===== src/rtl/matrix_pkg.sv =====
// Shared constants, FSM state type and dimension check for the matrix datapath.
package matrix_pkg;

  localparam int unsigned DIM_MAX = 5;
  localparam int unsigned ELEM_W  = 8;
  localparam int unsigned SLOT_W  = DIM_MAX * DIM_MAX * ELEM_W;
  localparam int unsigned BUS_W   = 2 * SLOT_W;
  localparam int unsigned DIM_W   = 3;

  typedef enum logic [1:0] {IDLE, LOAD, DONE} state_t;

  // Legal when both dimensions are within 1..DIM_MAX.
  function automatic logic dim_ok(input logic [DIM_W-1:0] m, input logic [DIM_W-1:0] n);
    return (m != '0) && (m <= DIM_W'(DIM_MAX)) && (n != '0) && (n <= DIM_W'(DIM_MAX));
  endfunction

endpackage


===== src/rtl/matrix_loader.sv =====
// Packs a row-major element stream into one slot of the two-slot matrix bus.
module matrix_loader
  import matrix_pkg::*;
(
  input  logic                clk,
  input  logic                reset,
  input  logic                start,
  input  logic                slot_sel,
  input  logic [DIM_W-1:0]    m_cfg,
  input  logic [DIM_W-1:0]    n_cfg,
  input  logic                abort,
  input  logic                elem_valid,
  input  logic [ELEM_W-1:0]   elem_data,
  output logic                elem_ready,
  output logic [DIM_W-1:0]    m_a_out,
  output logic [DIM_W-1:0]    n_a_out,
  output logic [DIM_W-1:0]    m_b_out,
  output logic [DIM_W-1:0]    n_b_out,
  output logic [BUS_W-1:0]    matrices_out,
  output logic                busy,
  output logic                done,
  output logic                error
);

  localparam int unsigned IDX_W = $clog2(BUS_W);

  state_t             state;
  logic               slot_q;
  logic [DIM_W-1:0]   m_q;
  logic [DIM_W-1:0]   n_q;
  logic [DIM_W-1:0]   row;
  logic [DIM_W-1:0]   col;
  logic               hs;
  logic               last_col;
  logic               last_elem;
  logic [IDX_W-1:0]   elem_base;

  // Abort wins over the handshake so the offered element is never taken.
  assign elem_ready = (state == LOAD) && !abort;
  assign hs         = elem_valid && elem_ready;
  assign last_col   = (col == n_q - DIM_W'(1));
  assign last_elem  = hs && last_col && (row == m_q - DIM_W'(1));
  assign elem_base  = (slot_q ? IDX_W'(SLOT_W) : '0)
                    + (IDX_W'(row) * IDX_W'(DIM_MAX) + IDX_W'(col)) * IDX_W'(ELEM_W);

  always_ff @(posedge clk or posedge reset) begin
    if (reset) begin
      state        <= IDLE;
      slot_q       <= 1'b0;
      m_q          <= '0;
      n_q          <= '0;
      row          <= '0;
      col          <= '0;
      m_a_out      <= '0;
      n_a_out      <= '0;
      m_b_out      <= '0;
      n_b_out      <= '0;
      matrices_out <= '0;
      busy         <= 1'b0;
      done         <= 1'b0;
      error        <= 1'b0;
    end else begin
      done  <= 1'b0;
      error <= 1'b0;
      case (state)
        IDLE: begin
          if (start) begin
            if (dim_ok(m_cfg, n_cfg)) begin
              slot_q <= slot_sel;
              m_q    <= m_cfg;
              n_q    <= n_cfg;
              row    <= '0;
              col    <= '0;
              busy   <= 1'b1;
              state  <= LOAD;
              // Target slot is cleared and marked invalid until the last element lands.
              if (slot_sel) begin
                matrices_out[BUS_W-1:SLOT_W] <= '0;
                m_b_out <= '0;
                n_b_out <= '0;
              end else begin
                matrices_out[SLOT_W-1:0] <= '0;
                m_a_out <= '0;
                n_a_out <= '0;
              end
            end else begin
              error <= 1'b1;
            end
          end
        end
        LOAD: begin
          if (abort) begin
            busy  <= 1'b0;
            state <= IDLE;
          end else if (hs) begin
            matrices_out[elem_base +: ELEM_W] <= elem_data;
            if (last_col) begin
              col <= '0;
              row <= row + DIM_W'(1);
            end else begin
              col <= col + DIM_W'(1);
            end
            if (last_elem) begin
              done  <= 1'b1;
              state <= DONE;
              if (slot_q) begin
                m_b_out <= m_q;
                n_b_out <= n_q;
              end else begin
                m_a_out <= m_q;
                n_a_out <= n_q;
              end
            end
          end
        end
        DONE: begin
          busy  <= 1'b0;
          state <= IDLE;
        end
        default: state <= IDLE;
      endcase
    end
  end

endmodule

===== config.mk =====
export PLATFORM = asap7
export DESIGN_NAME = matrix_loader
export DESIGN_NICKNAME = d
export VERILOG_FILES = /design/src/rtl/matrix_pkg.sv /design/src/rtl/matrix_loader.sv
export SDC_FILE = /design/constraint.sdc
export NUM_CORES = 1
export LEC_CHECK = 0
export ABC_CLOCK_PERIOD_IN_PS = 820
export BUFFER_PORTS_ARGS = -buffer_cell BUFx4_ASAP7_75t_R
export CAP_MARGIN = 20
export CORE_UTILIZATION = 52
export CORNER = BC
export CTS_BUF_LIST = BUFx8_ASAP7_75t_R
export CTS_CLUSTER_DIAMETER = 5
export DETAILED_ROUTE_END_ITERATION = 10
export PLACE_DENSITY = 0.82
export SYNTH_ARGS = -nofsm -noshare
export SYNTH_HDL_FRONTEND = slang
export SYNTH_SLANG_ARGS = --single-unit

===== constraint.sdc =====
# times in ps, capacitances in fF
create_clock -name clk -period 820 [get_ports clk]
set_clock_uncertainty 20 [all_clocks]
set_input_delay 82 -clock clk [delete_from_list [all_inputs] [get_ports clk]]
set_output_delay 82 -clock clk [all_outputs]
set_load 5 [all_outputs]

==> impl_metrics.py, run 1 <==
metrics = {
    "run_status": {
        "status": "complete, no violations",
    },
    "placement": {
        "dp_cells": 2887,
        "gp_congestion": 0.6092,
        "port_buffers": 435,
        "dp_hpwl_um": 6089,
        "dp_slack_ps": 275.8,
        "dpl_cell_area_um2": 359.5,
    },
    "logic_synthesis": {
        "synth_top_area_share": 0.5392,
        "ys.flop_type": "DFFASRHQNx1",
        "synth_xor_area_frac": 0.009839,
        "seq_area_frac_synth": 0.5392,
        "synth-compound-area-share": 0.2194,
        "netlist_instances": 1987,
        "mappedNetlistArea_um2": 302.3,
        "synthDistinctLibCells": 47,
        "yosysTopAreaCell": "DFFASRHQNx1",
        "ys_warn_count": 1,
        "synth_comb_area_leader": "compound AO/OA/AOI/OAI gates",
        "ys_top_cells_by_count": "INVx1, DFFASRHQNx1, OAI22x1",
        "synth_seq_cells": 430,
        "synth-simple-area-share": 0.1239,
        "synth_fa_ha_area_frac": 0.001350,
        "synth_area_leaders": "DFFASRHQNx1, OAI22x1, INVx1",
        "synth.most_common_cell": "INVx1",
        "syn_avg_cell_area_um2": 0.1521,
        "ys_async_sr_fraction": 1.000,
    },
    "grt": {
        "grt_pass1_vias": 20980,
        "grt_util_all_layers": 0.1454,
        "overflow": 0,
        "grt_pass1_wl_um": 12370,
        "grt_max_degree": 157,
    },
    "detailed_routing": {
        "wl_per_cell_um": 2.813,
        "wl_m3_um": 4222,
        "drtIter0Drc": 775,
        "wl_m2_um": 2527,
        "first_pass_iters": 4,
        "drc": 0,
        "routed_wirelength_um": 8422,
        "ant_nets": 0,
        "viasPerCell": 7.876,
        "wl_m4_um": 1328,
        "vias": 23580,
    },
    "critical_path": {
        "worst-path-max-fanout": 22,
        "critical_path.startpoint_type": "flip-flop",
        "path_class": "reg -> reg",
        "cp.arrival_ps": 599,
        "endpoint_kind": "flip-flop",
        "required_ps": 851,
    },
    "clock_tree": {
        "cts.path.max_buffers": 3,
        "path_clk_slew_ps": 12,
        "cts_hold_buffers": 0,
        "clock_latency_ps": 69,
        "htreeDepth": 2,
        "postCtsResizedCells": 0,
        "cts.sinks": 430,
        "ctsRootBufferMaster": "BUFx8",
        "cts_tree": "done",
        "cts_buffers": 58,
        "cts_setup_buffers": 0,
    },
    "sta": {
        "fin_ws_ps": 252.1,
        "rsz0062_at_grt": "false",
        "finalHoldViolCount": 0,
        "slew_headroom": 0.02892,
        "timing.setup.tns_ps": 0,
        "max_slew.worst_pin.slew_ps": 310.7,
        "fmax_ghz": 1.761,
        "fin_crit_ps": 567.9,
        "drv_slew": 0,
        "setup_viol_count_final": 0,
        "period_share": 0.6925,
    },
    "layout": {
        "fin_cells": 2994,
        "fin_nets": 2791,
        "final_util": 0.6467,
        "design_area_um2": 374.3,
        "drive_gt1_frac": 0.2504,
        "area.growth.synth_to_final_pct": 23.81,
        "antenna_cells": 0,
    },
    "floorplan": {
        "placementRows": 89,
        "die_h_um": 26.11,
        "fp.dieW_um": 26.11,
        "die_area_um2": 681.8,
        "floorplan.initialDensity": 0.5223,
        "core_um2": 578.7,
        "ios": 436,
    },
    "power_and_ir_drop": {
        "ir_drop_v": 0.003250,
        "internal-power_mw": 1.428,
        "switchingPower_mw": 1.088,
        "netSwitchingFraction": 0.4325,
        "seqPwrFrac": 0.307,
        "leakagePower_nw": 180.0,
        "p_clk_frac": 0.279,
        "combPwrFrac": 0.414,
        "powerDensity_mw_per_mm2": 6724,
    },
    "job": {
        "cap_violations": 0,
    },
    "worst_hold_path": {
        "hold_class": "in -> reg",
    },
}
==> power groups by stage <==
| stage | registers [mW] | clock network (mW) | logic, mW |
|---|---|---|---|
| final | 0.773 | 0.702 | 1.04 |
| after global routing | 0.778 | 0.731 | 1.07 |
| after CTS | 0.771 | 0.702 | 1.03 |
| after detailed placement | 0.783 | 0 | 1.03 |
| after global placement | 0.779 | 0 | 1.01 |
| after floorplan | 0.758 | 0 | 0.817 |
==> state kept, by name, summed over array words and instances, names as in the netlist, 2 cells and up <==
name and flops:
m_q 3, n_a_out 3, state 2, m_b_out 3, n_q 3, col 3, m_a_out 3, matrices_out 400
n_b_out 3, row 3
==> kinds of logic (layout without fill, tap and decap cells) <==
kind of cell	count (synthesis)	after routing
DFF	430	430
buffers and inverters	590	990
AOI/OAI and AO/OA	547	547
xor gates and xnor gates	18	18
other	1	430
adders and majority gates	2	2
and+or+nand+nor	399	399
==> final timing paths <==
check | from | slack, ps | cells past startpoint | to
max | row[0] | 252 | 12 | matrices_out[154]
min | abort | 13 | 3 | state[0]
max reg2reg | row[0] | 252 | 12 | matrices_out[154]
min reg2reg | n_b_out[0] | 19 | 1 | n_b_out[0]
max in group asynchronous | reset | 544 | 3 | matrices_out[349]
min in group asynchronous | reset | 14 | 2 | matrices_out[231]
==> critical path, stage by stage, from the launching register on <==
cell         delay (ps)
DFFASRHQNx1          86
OA211x2              55
AO21x1               20
AOI21x1              13
AND2x2               19
FAx1                 30
BUFx3                32
INVx1                36
AND2x2               34
AND3x1               35
AO22x1               70
AO21x1               59
OAI22x1              18
==> through the flow <==
stage / power [mW] / hold slack, ps
4_1_cts: 2.506 / 8.421
2_1_floorplan: 1.575 / 16.88
6_report: 2.517 / 13.08
3_3_place_gp: 1.790 / 18.40
3_5_place_dp: 1.813 / 18.60
5_1_grt: 2.580 / 8.423
==> layout by cell type (no fill, tap or decap), drive strengths merged <==
cell,count
AND2,33
AND3,85
AND4,70
AND5,11
AO21,141
AO211,3
AO22,17
AO221,1
AO31,6
AO32,87
AOI21,26
AOI211,1
AOI22,3
BUF,513
CKINVDC,2
DFFASRHQN,430
FA,2
INV,475
NAND2,55
NAND3,5
NOR2,79
NOR3,1
OA21,50
OA211,6
OA31,3
OA33,1
OAI21,26
OAI22,176
OR2,8
OR3,40
OR4,6
OR5,6
TIEHI,430
XNOR2,12
XOR2,6
==> metal layers <==
layer	up-vias	share of wire	GRT usage
M6	0	0.00036	0
M1	7813	-	-
M2	12950	0.30	0.3287
M5	2	0.040	0.03491
M3	2431	0.50	0.3018
M4	383	0.16	0.04934
M7	-	0	0
==> cell type report <==
class                   instances  area, um2
tie cells                     430      18.81
clock buffers                  66      11.55
inverters                     436      19.17
well taps                     178      5.190
repair buffers                447      46.15
clock inverters                41      3.222
flip-flops and latches        430      163.0
multi-input cells             966      107.2
fillers                      2725      204.5
Note: power is estimated with default switching activity, not from simulation.
==> run 2, diff against run 1 <==
Settings changed: ABC_CLOCK_PERIOD_IN_PS 820 to 510.
Clock period 820 ps to 510 ps, I/O delays scaled along.
==> run 2 against run 1 <==
  * Clock-buffer cell count down 3
  * Critical endpoint is now matrices_out[122]
  * Routed wire length grew 0.66%
  * Highest routed layer unchanged
  * Utilization is 0.29 points higher
  * Combinational power grew 64%
  * Via count rose by 0.98%
  * Critical path type unchanged
==> impl_metrics.py, run 2 (synthesis gave the netlist of run 1 again) <==
metrics = {
    "run_status": {
        "status": "complete, no violations",
    },
    "detailed_routing": {
        "wl_per_cell_um": 2.805,
        "drtIter0Drc": 663,
        "first_pass_iters": 6,
        "drc": 0,
        "viasPerCell": 7.879,
        "routed_wirelength_um": 8478,
        "ant_nets": 0,
        "vias": 23810,
    },
    "power_and_ir_drop": {
        "ir_drop_v": 0.004758,
        "power_mw": 4.020,
        "powerDensity_mw_per_mm2": 10690,
        "leakagePower_nw": 181.0,
    },
    "layout": {
        "drive_gt1_frac": 0.2605,
        "fin_nets": 2829,
        "antenna_cells": 0,
        "layout_commonest_cell": "INVx1",
        "layout_common_cells": "INVx1, BUFx4, DFFASRHQNx1, TIEHIx1, OAI22x1",
        "regMostFlops": "matrices_out",
        "area.growth.synth_to_final_pct": 24.37,
        "fin_cells": 3022,
        "largest_reg_flops": 400,
    },
    "floorplan": {
        "die_area_um2": 681.8,
        "placementRows": 89,
        "ios": 436,
        "die_h_um": 26.11,
        "floorplan.initialDensity": 0.5223,
        "core_um2": 578.7,
        "fp.dieW_um": 26.11,
    },
    "sta": {
        "rsz0062_at_grt": "false",
        "fmax_ghz": 2.026,
        "period_share": 0.9677,
        "setup_viol_count_final": 0,
        "max_slew.worst_pin.slew_ps": 308.5,
        "timing.setup.tns_ps": 0,
        "drv_slew": 0,
        "finalHoldViolCount": 0,
        "fin_ws_ps": 16.50,
        "fin_crit_ps": 493.5,
        "slew_headroom": 0.03602,
    },
    "grt": {
        "overflow": 0,
        "grt_pass1_vias": 21080,
        "grt_max_degree": 117,
        "grt_pass1_wl_um": 12420,
        "grt_util_all_layers": 0.1454,
    },
    "clock_tree": {
        "htreeDepth": 2,
        "cts_tree": "done",
        "postCtsResizedCells": 0,
        "clock_latency_ps": 68,
        "cts.sinks": 430,
        "cts_buffers": 54,
        "cts.path.max_buffers": 3,
        "path_clk_slew_ps": 12,
        "ctsRootBufferMaster": "BUFx8",
        "cts_hold_buffers": 29,
        "cts_setup_buffers": 0,
    },
    "placement": {
        "dp_slack_ps": 33.79,
        "dp_hpwl_um": 6165,
        "port_buffers": 435,
        "gp_congestion": 0.6080,
        "dp_cells": 2898,
    },
    "critical_path": {
        "path_class": "reg -> reg",
        "endpoint_kind": "flip-flop",
        "crit_chain": "XOR2x2, OR3x1, AOI21x1, INVx3, FAx1, INVx1, AND2x2, AND3x1, XNOR2x1, BUFx6f, AND5x1, AO21x1",
        "crit_family": "simple AND/OR/NAND/NOR gates",
        "worst-path-max-fanout": 27,
        "cpPeakStageDelay_ps": 75,
        "required_ps": 542,
        "slowest_stage": "DFFASRHQNx1",
        "path_buf_inv": 3,
        "cp.arrival_ps": 526,
        "critical_path.startpoint_type": "flip-flop",
    },
    "worst_hold_path": {
        "hold_class": "in -> async",
    },
    "job": {
        "cap_violations": 0,
    },
}
-- run 2: per-layer routing --
layer | vias to the layer above | share of wire | wire (um) | global-route usage
M7 | - | 0 | 0 | 0
M6 | 0 | 0.00024 | 2 | 0
M5 | 4 | 0.040 | 337 | 0.03568
M4 | 403 | 0.16 | 1346 | 0.05013
M3 | 2519 | 0.50 | 4226 | 0.3004
M2 | 13010 | 0.30 | 2565 | 0.3296
M1 | 7877 | - | - | -
-- run 2: final timing paths --
check / from / endpoint / slack [ps] / cells after the start
max: col[2] / matrices_out[122] / 16 / 12
min: reset / matrices_out[220] / 5 / 5
max reg2reg: col[2] / matrices_out[122] / 16 / 12
min reg2reg: n_a_out[1] / n_a_out[1] / 19 / 1
max in group asynchronous: reset / matrices_out[189] / 269 / 6
min in group clk: abort / state[0] / 5 / 5
-- run 2: report_power, final --
group	total [mW]	internal [mW]	switching [mW]	leakage, nW
Combinational	1.71	0.626	1.09	126
Sequential	1.23	1.07	0.161	43.4
Clock	1.08	0.583	0.494	11.1
Total	4.02	2.28	1.74	181
-- run 2: tightest hold or removal path: cells and delay by family --
| family | cells | cell delay (ps) |
|---|---|---|
| buffers and inverters | 5 | 66 |
-- run 2: layout make-up --
cell class	count	area [um2]
clock inverter	30	2.420
fill	2754	202.8
inverter	436	19.17
timing repair buffer	489	49.16
tie	430	18.81
tap	178	5.190
clock buffer	63	11.02
multi-input combinational	966	107.2
sequential	430	163.0
-- run 2: through the flow --
| stage | hold WS, ps | util | area [um2] |
|---|---|---|---|
| 6_report | 4.643 | 0.6496 | 376.0 |
| 5_1_grt | 3.314 | 0.6496 | 376.0 |
| 4_1_cts | 1.498 | 0.6494 | 375.8 |
| 3_5_place_dp | 18.29 | 0.6225 | 360.3 |
| 3_3_place_gp | 18.30 | 0.6221 | 360.0 |
| 2_1_floorplan | 16.88 | - | 321.1 |
==> run 3, diff against run 2 <==
Settings changed: ABC_AREA from default to 1, CORE_UTILIZATION 52 to 50, PLACE_DENSITY 0.82 to 0.79, SLEW_MARGIN from default to 20.
==> run 3 against run 2 <==
  * Synthesized cell count grew 22%
  * Clock-buffer cell count is 4 higher
  * Maximum frequency is 1.3% lower
  * Die area increased by 18%
  * Power is 6.0% higher
  * Setup slack lost 6.3 ps
  * Critical path type unchanged
  * Sequential power fell by 14%
  * Flip-flop and latch count unchanged
==> impl_metrics.py, run 3 <==
metrics = {
    "logic_synthesis": {
        "yosysTopAreaCell": "DFFASRHQNx1",
        "synth_area_leaders": "DFFASRHQNx1, OAI21x1, NAND3x1",
        "ys_top_cells_by_count": "INVx1, DFFASRHQNx1, OAI21x1",
        "ys_warn_count": 1,
        "synth_top_area_share": 0.4673,
        "ys_async_sr_fraction": 1.000,
        "synth.most_common_cell": "INVx1",
        "synthDistinctLibCells": 32,
        "seq_area_frac_synth": 0.4673,
        "syn_avg_cell_area_um2": 0.1440,
        "mappedNetlistArea_um2": 348.8,
        "netlist_instances": 2423,
        "synth_seq_cells": 430,
        "ys.flop_type": "DFFASRHQNx1",
    },
    "layout": {
        "drive_gt1_frac": 0.2194,
        "regMostFlops": "matrices_out",
        "final_util": 0.6264,
        "antenna_cells": 0,
        "fin_cells": 3593,
        "fin_nets": 3328,
        "layout_commonest_cell": "INVx1",
        "area.growth.synth_to_final_pct": 23.95,
        "layout_common_cells": "INVx1, BUFx4, DFFASRHQNx1, TIEHIx1, OAI21x1",
        "largest_reg_flops": 400,
    },
    "worst_hold_path": {
        "hold_class": "in -> reg",
    },
    "placement": {
        "dp_cells": 3449,
        "gp_congestion": 0.6070,
        "dp_hpwl_um": 7041,
        "port_buffers": 435,
    },
    "sta": {
        "fmax_ghz": 2.001,
        "max_slew.worst_pin.slew_ps": 233.6,
        "period_share": 0.9800,
        "setup_viol_count_final": 0,
        "finalHoldViolCount": 0,
        "fin_crit_ps": 499.8,
        "rsz0062_at_grt": "false",
        "drv_slew": 0,
        "slew_headroom": 0.2700,
    },
    "floorplan": {
        "placementRows": 97,
        "ios": 436,
        "core_um2": 690.2,
        "fp.dieW_um": 28.41,
        "floorplan.initialDensity": 0.5054,
        "die_area_um2": 807.2,
        "die_h_um": 28.41,
    },
    "power_and_ir_drop": {
        "ir_drop_v": 0.006567,
        "powerDensity_mw_per_mm2": 9856,
        "leakagePower_nw": 218.2,
    },
    "detailed_routing": {
        "routed_wirelength_um": 9252,
        "vias": 25710,
        "first_pass_iters": 4,
        "wl_per_cell_um": 2.575,
        "ant_nets": 0,
        "viasPerCell": 7.156,
        "drc": 0,
        "drtIter0Drc": 538,
    },
    "clock_tree": {
        "cts.path.max_buffers": 3,
        "cts_buffers": 60,
        "ctsRootBufferMaster": "BUFx8",
        "htreeDepth": 2,
        "path_clk_slew_ps": 11,
        "cts_tree": "done",
        "cts.sinks": 430,
        "clock_latency_ps": 68,
    },
    "critical_path": {
        "required_ps": 542,
        "critical_path.startpoint_type": "flip-flop",
        "path_class": "reg -> reg",
        "worst-path-max-fanout": 34,
        "endpoint_kind": "flip-flop",
        "cp.arrival_ps": 531,
    },
    "grt": {
        "overflow": 0,
        "grt_pass1_wl_um": 13730,
        "grt_max_degree": 101,
        "grt_pass1_vias": 23190,
        "grt_util_all_layers": 0.1355,
    },
    "job": {
        "cap_violations": 0,
    },
    "run_status": {
        "status": "complete, no violations",
    },
}
==> run 3: final timing paths <==
check                                     to  cells after the start  slack (ps)             from
max                        matrices_out[126]                     15          10           row[2]
min in group asynchronous    matrices_out[9]                      5          14            reset
min reg2reg                  matrices_out[0]                      1          18  matrices_out[0]
max reg2reg                matrices_out[126]                     15          10           row[2]
max in group asynchronous  matrices_out[247]                      7         281            reset
min                                   n_q[0]                      4           6         n_cfg[0]
==> run 3: power by group <==
group          switching [mW]  internal [mW]  leakage (nW)
clock network           0.526          0.625          12.1
logic                    1.48          0.574           163
registers               0.103          0.954          43.1
==> run 3: area by class of cell <==
class | count | area [um2]
Fill cell | 3432 | 257.8
Multi-Input combinational cell | 1363 | 154.3
Clock buffer | 67 | 11.72
Inverter | 519 | 22.96
Clock inverter | 39 | 3.645
Timing Repair Buffer | 502 | 50.80
Tie cell | 430 | 18.81
Sequential cell | 430 | 163.0
Tap cell | 243 | 7.086
==> run 3: metrics by stage <==
| step | worst slack, ps | power, mW | hold WS, ps | cell area [um2] | TNS, ps |
|---|---|---|---|---|---|
| after CTS | -8.584 | 4.228 | 0.6723 | 430.8 | -179.1 |
| final | 10.20 | 4.261 | 5.951 | 432.3 | 0 |
| after detailed placement | -12.36 | 3.077 | 17.77 | 413.2 | -206.0 |
| after global placement | 2.813 | 3.053 | 17.66 | 413.2 | 0 |
| after global routing | 3.143 | 4.384 | 1.621 | 432.3 | 0 |
| after floorplan | 28.82 | 2.726 | 16.36 | 367.6 | 0 |
==> run 3: cell families after synthesis <==
kind of cell	count (synthesis)	share of synthesized area
and+or+nand+nor	763	0.2415
buffers and inverters	630	0.09188
AOI/OAI and AO/OA	576	0.1883
DFF	430	0.4673
xor gates and xnor gates	21	0.009698
adders and majority gates	2	0.001170
other	1	0.0001254
==> run 3: worst max-delay path: stages, from the launching register on <==
cell and delay, ps:
DFFASRHQNx1 64, XOR2x2 41, XOR2x1 21, XOR2x2 25, NAND2x2 14, FAx1 43
INVx1 30, AND3x1 28, BUFx3 28, INVx2 17, AOI21x1 20, NAND2x2 25
AOI21x1 17, BUFx6f 25, NAND3x1 15, OAI21x1 8
==> run 3: repair_timing <==
item,in CTS,in global routing
setup endpoints to repair,56,224
pin swaps,1,2
resized for setup,0,6
hold endpoints to repair,80,1
setup buffers,1,3
hold buffers,30,1
cloned,0,1
==> run 3: routing by layer <==
layer | GRT usage | vias up | wire [um]
M1 | - | 8935 | -
M5 | 0.02791 | 6 | 344
M7 | 0 | - | 0
M3 | 0.2765 | 2062 | 4551
M6 | 0 | 0 | 3
M4 | 0.04235 | 391 | 1245
M2 | 0.3198 | 14320 | 3107
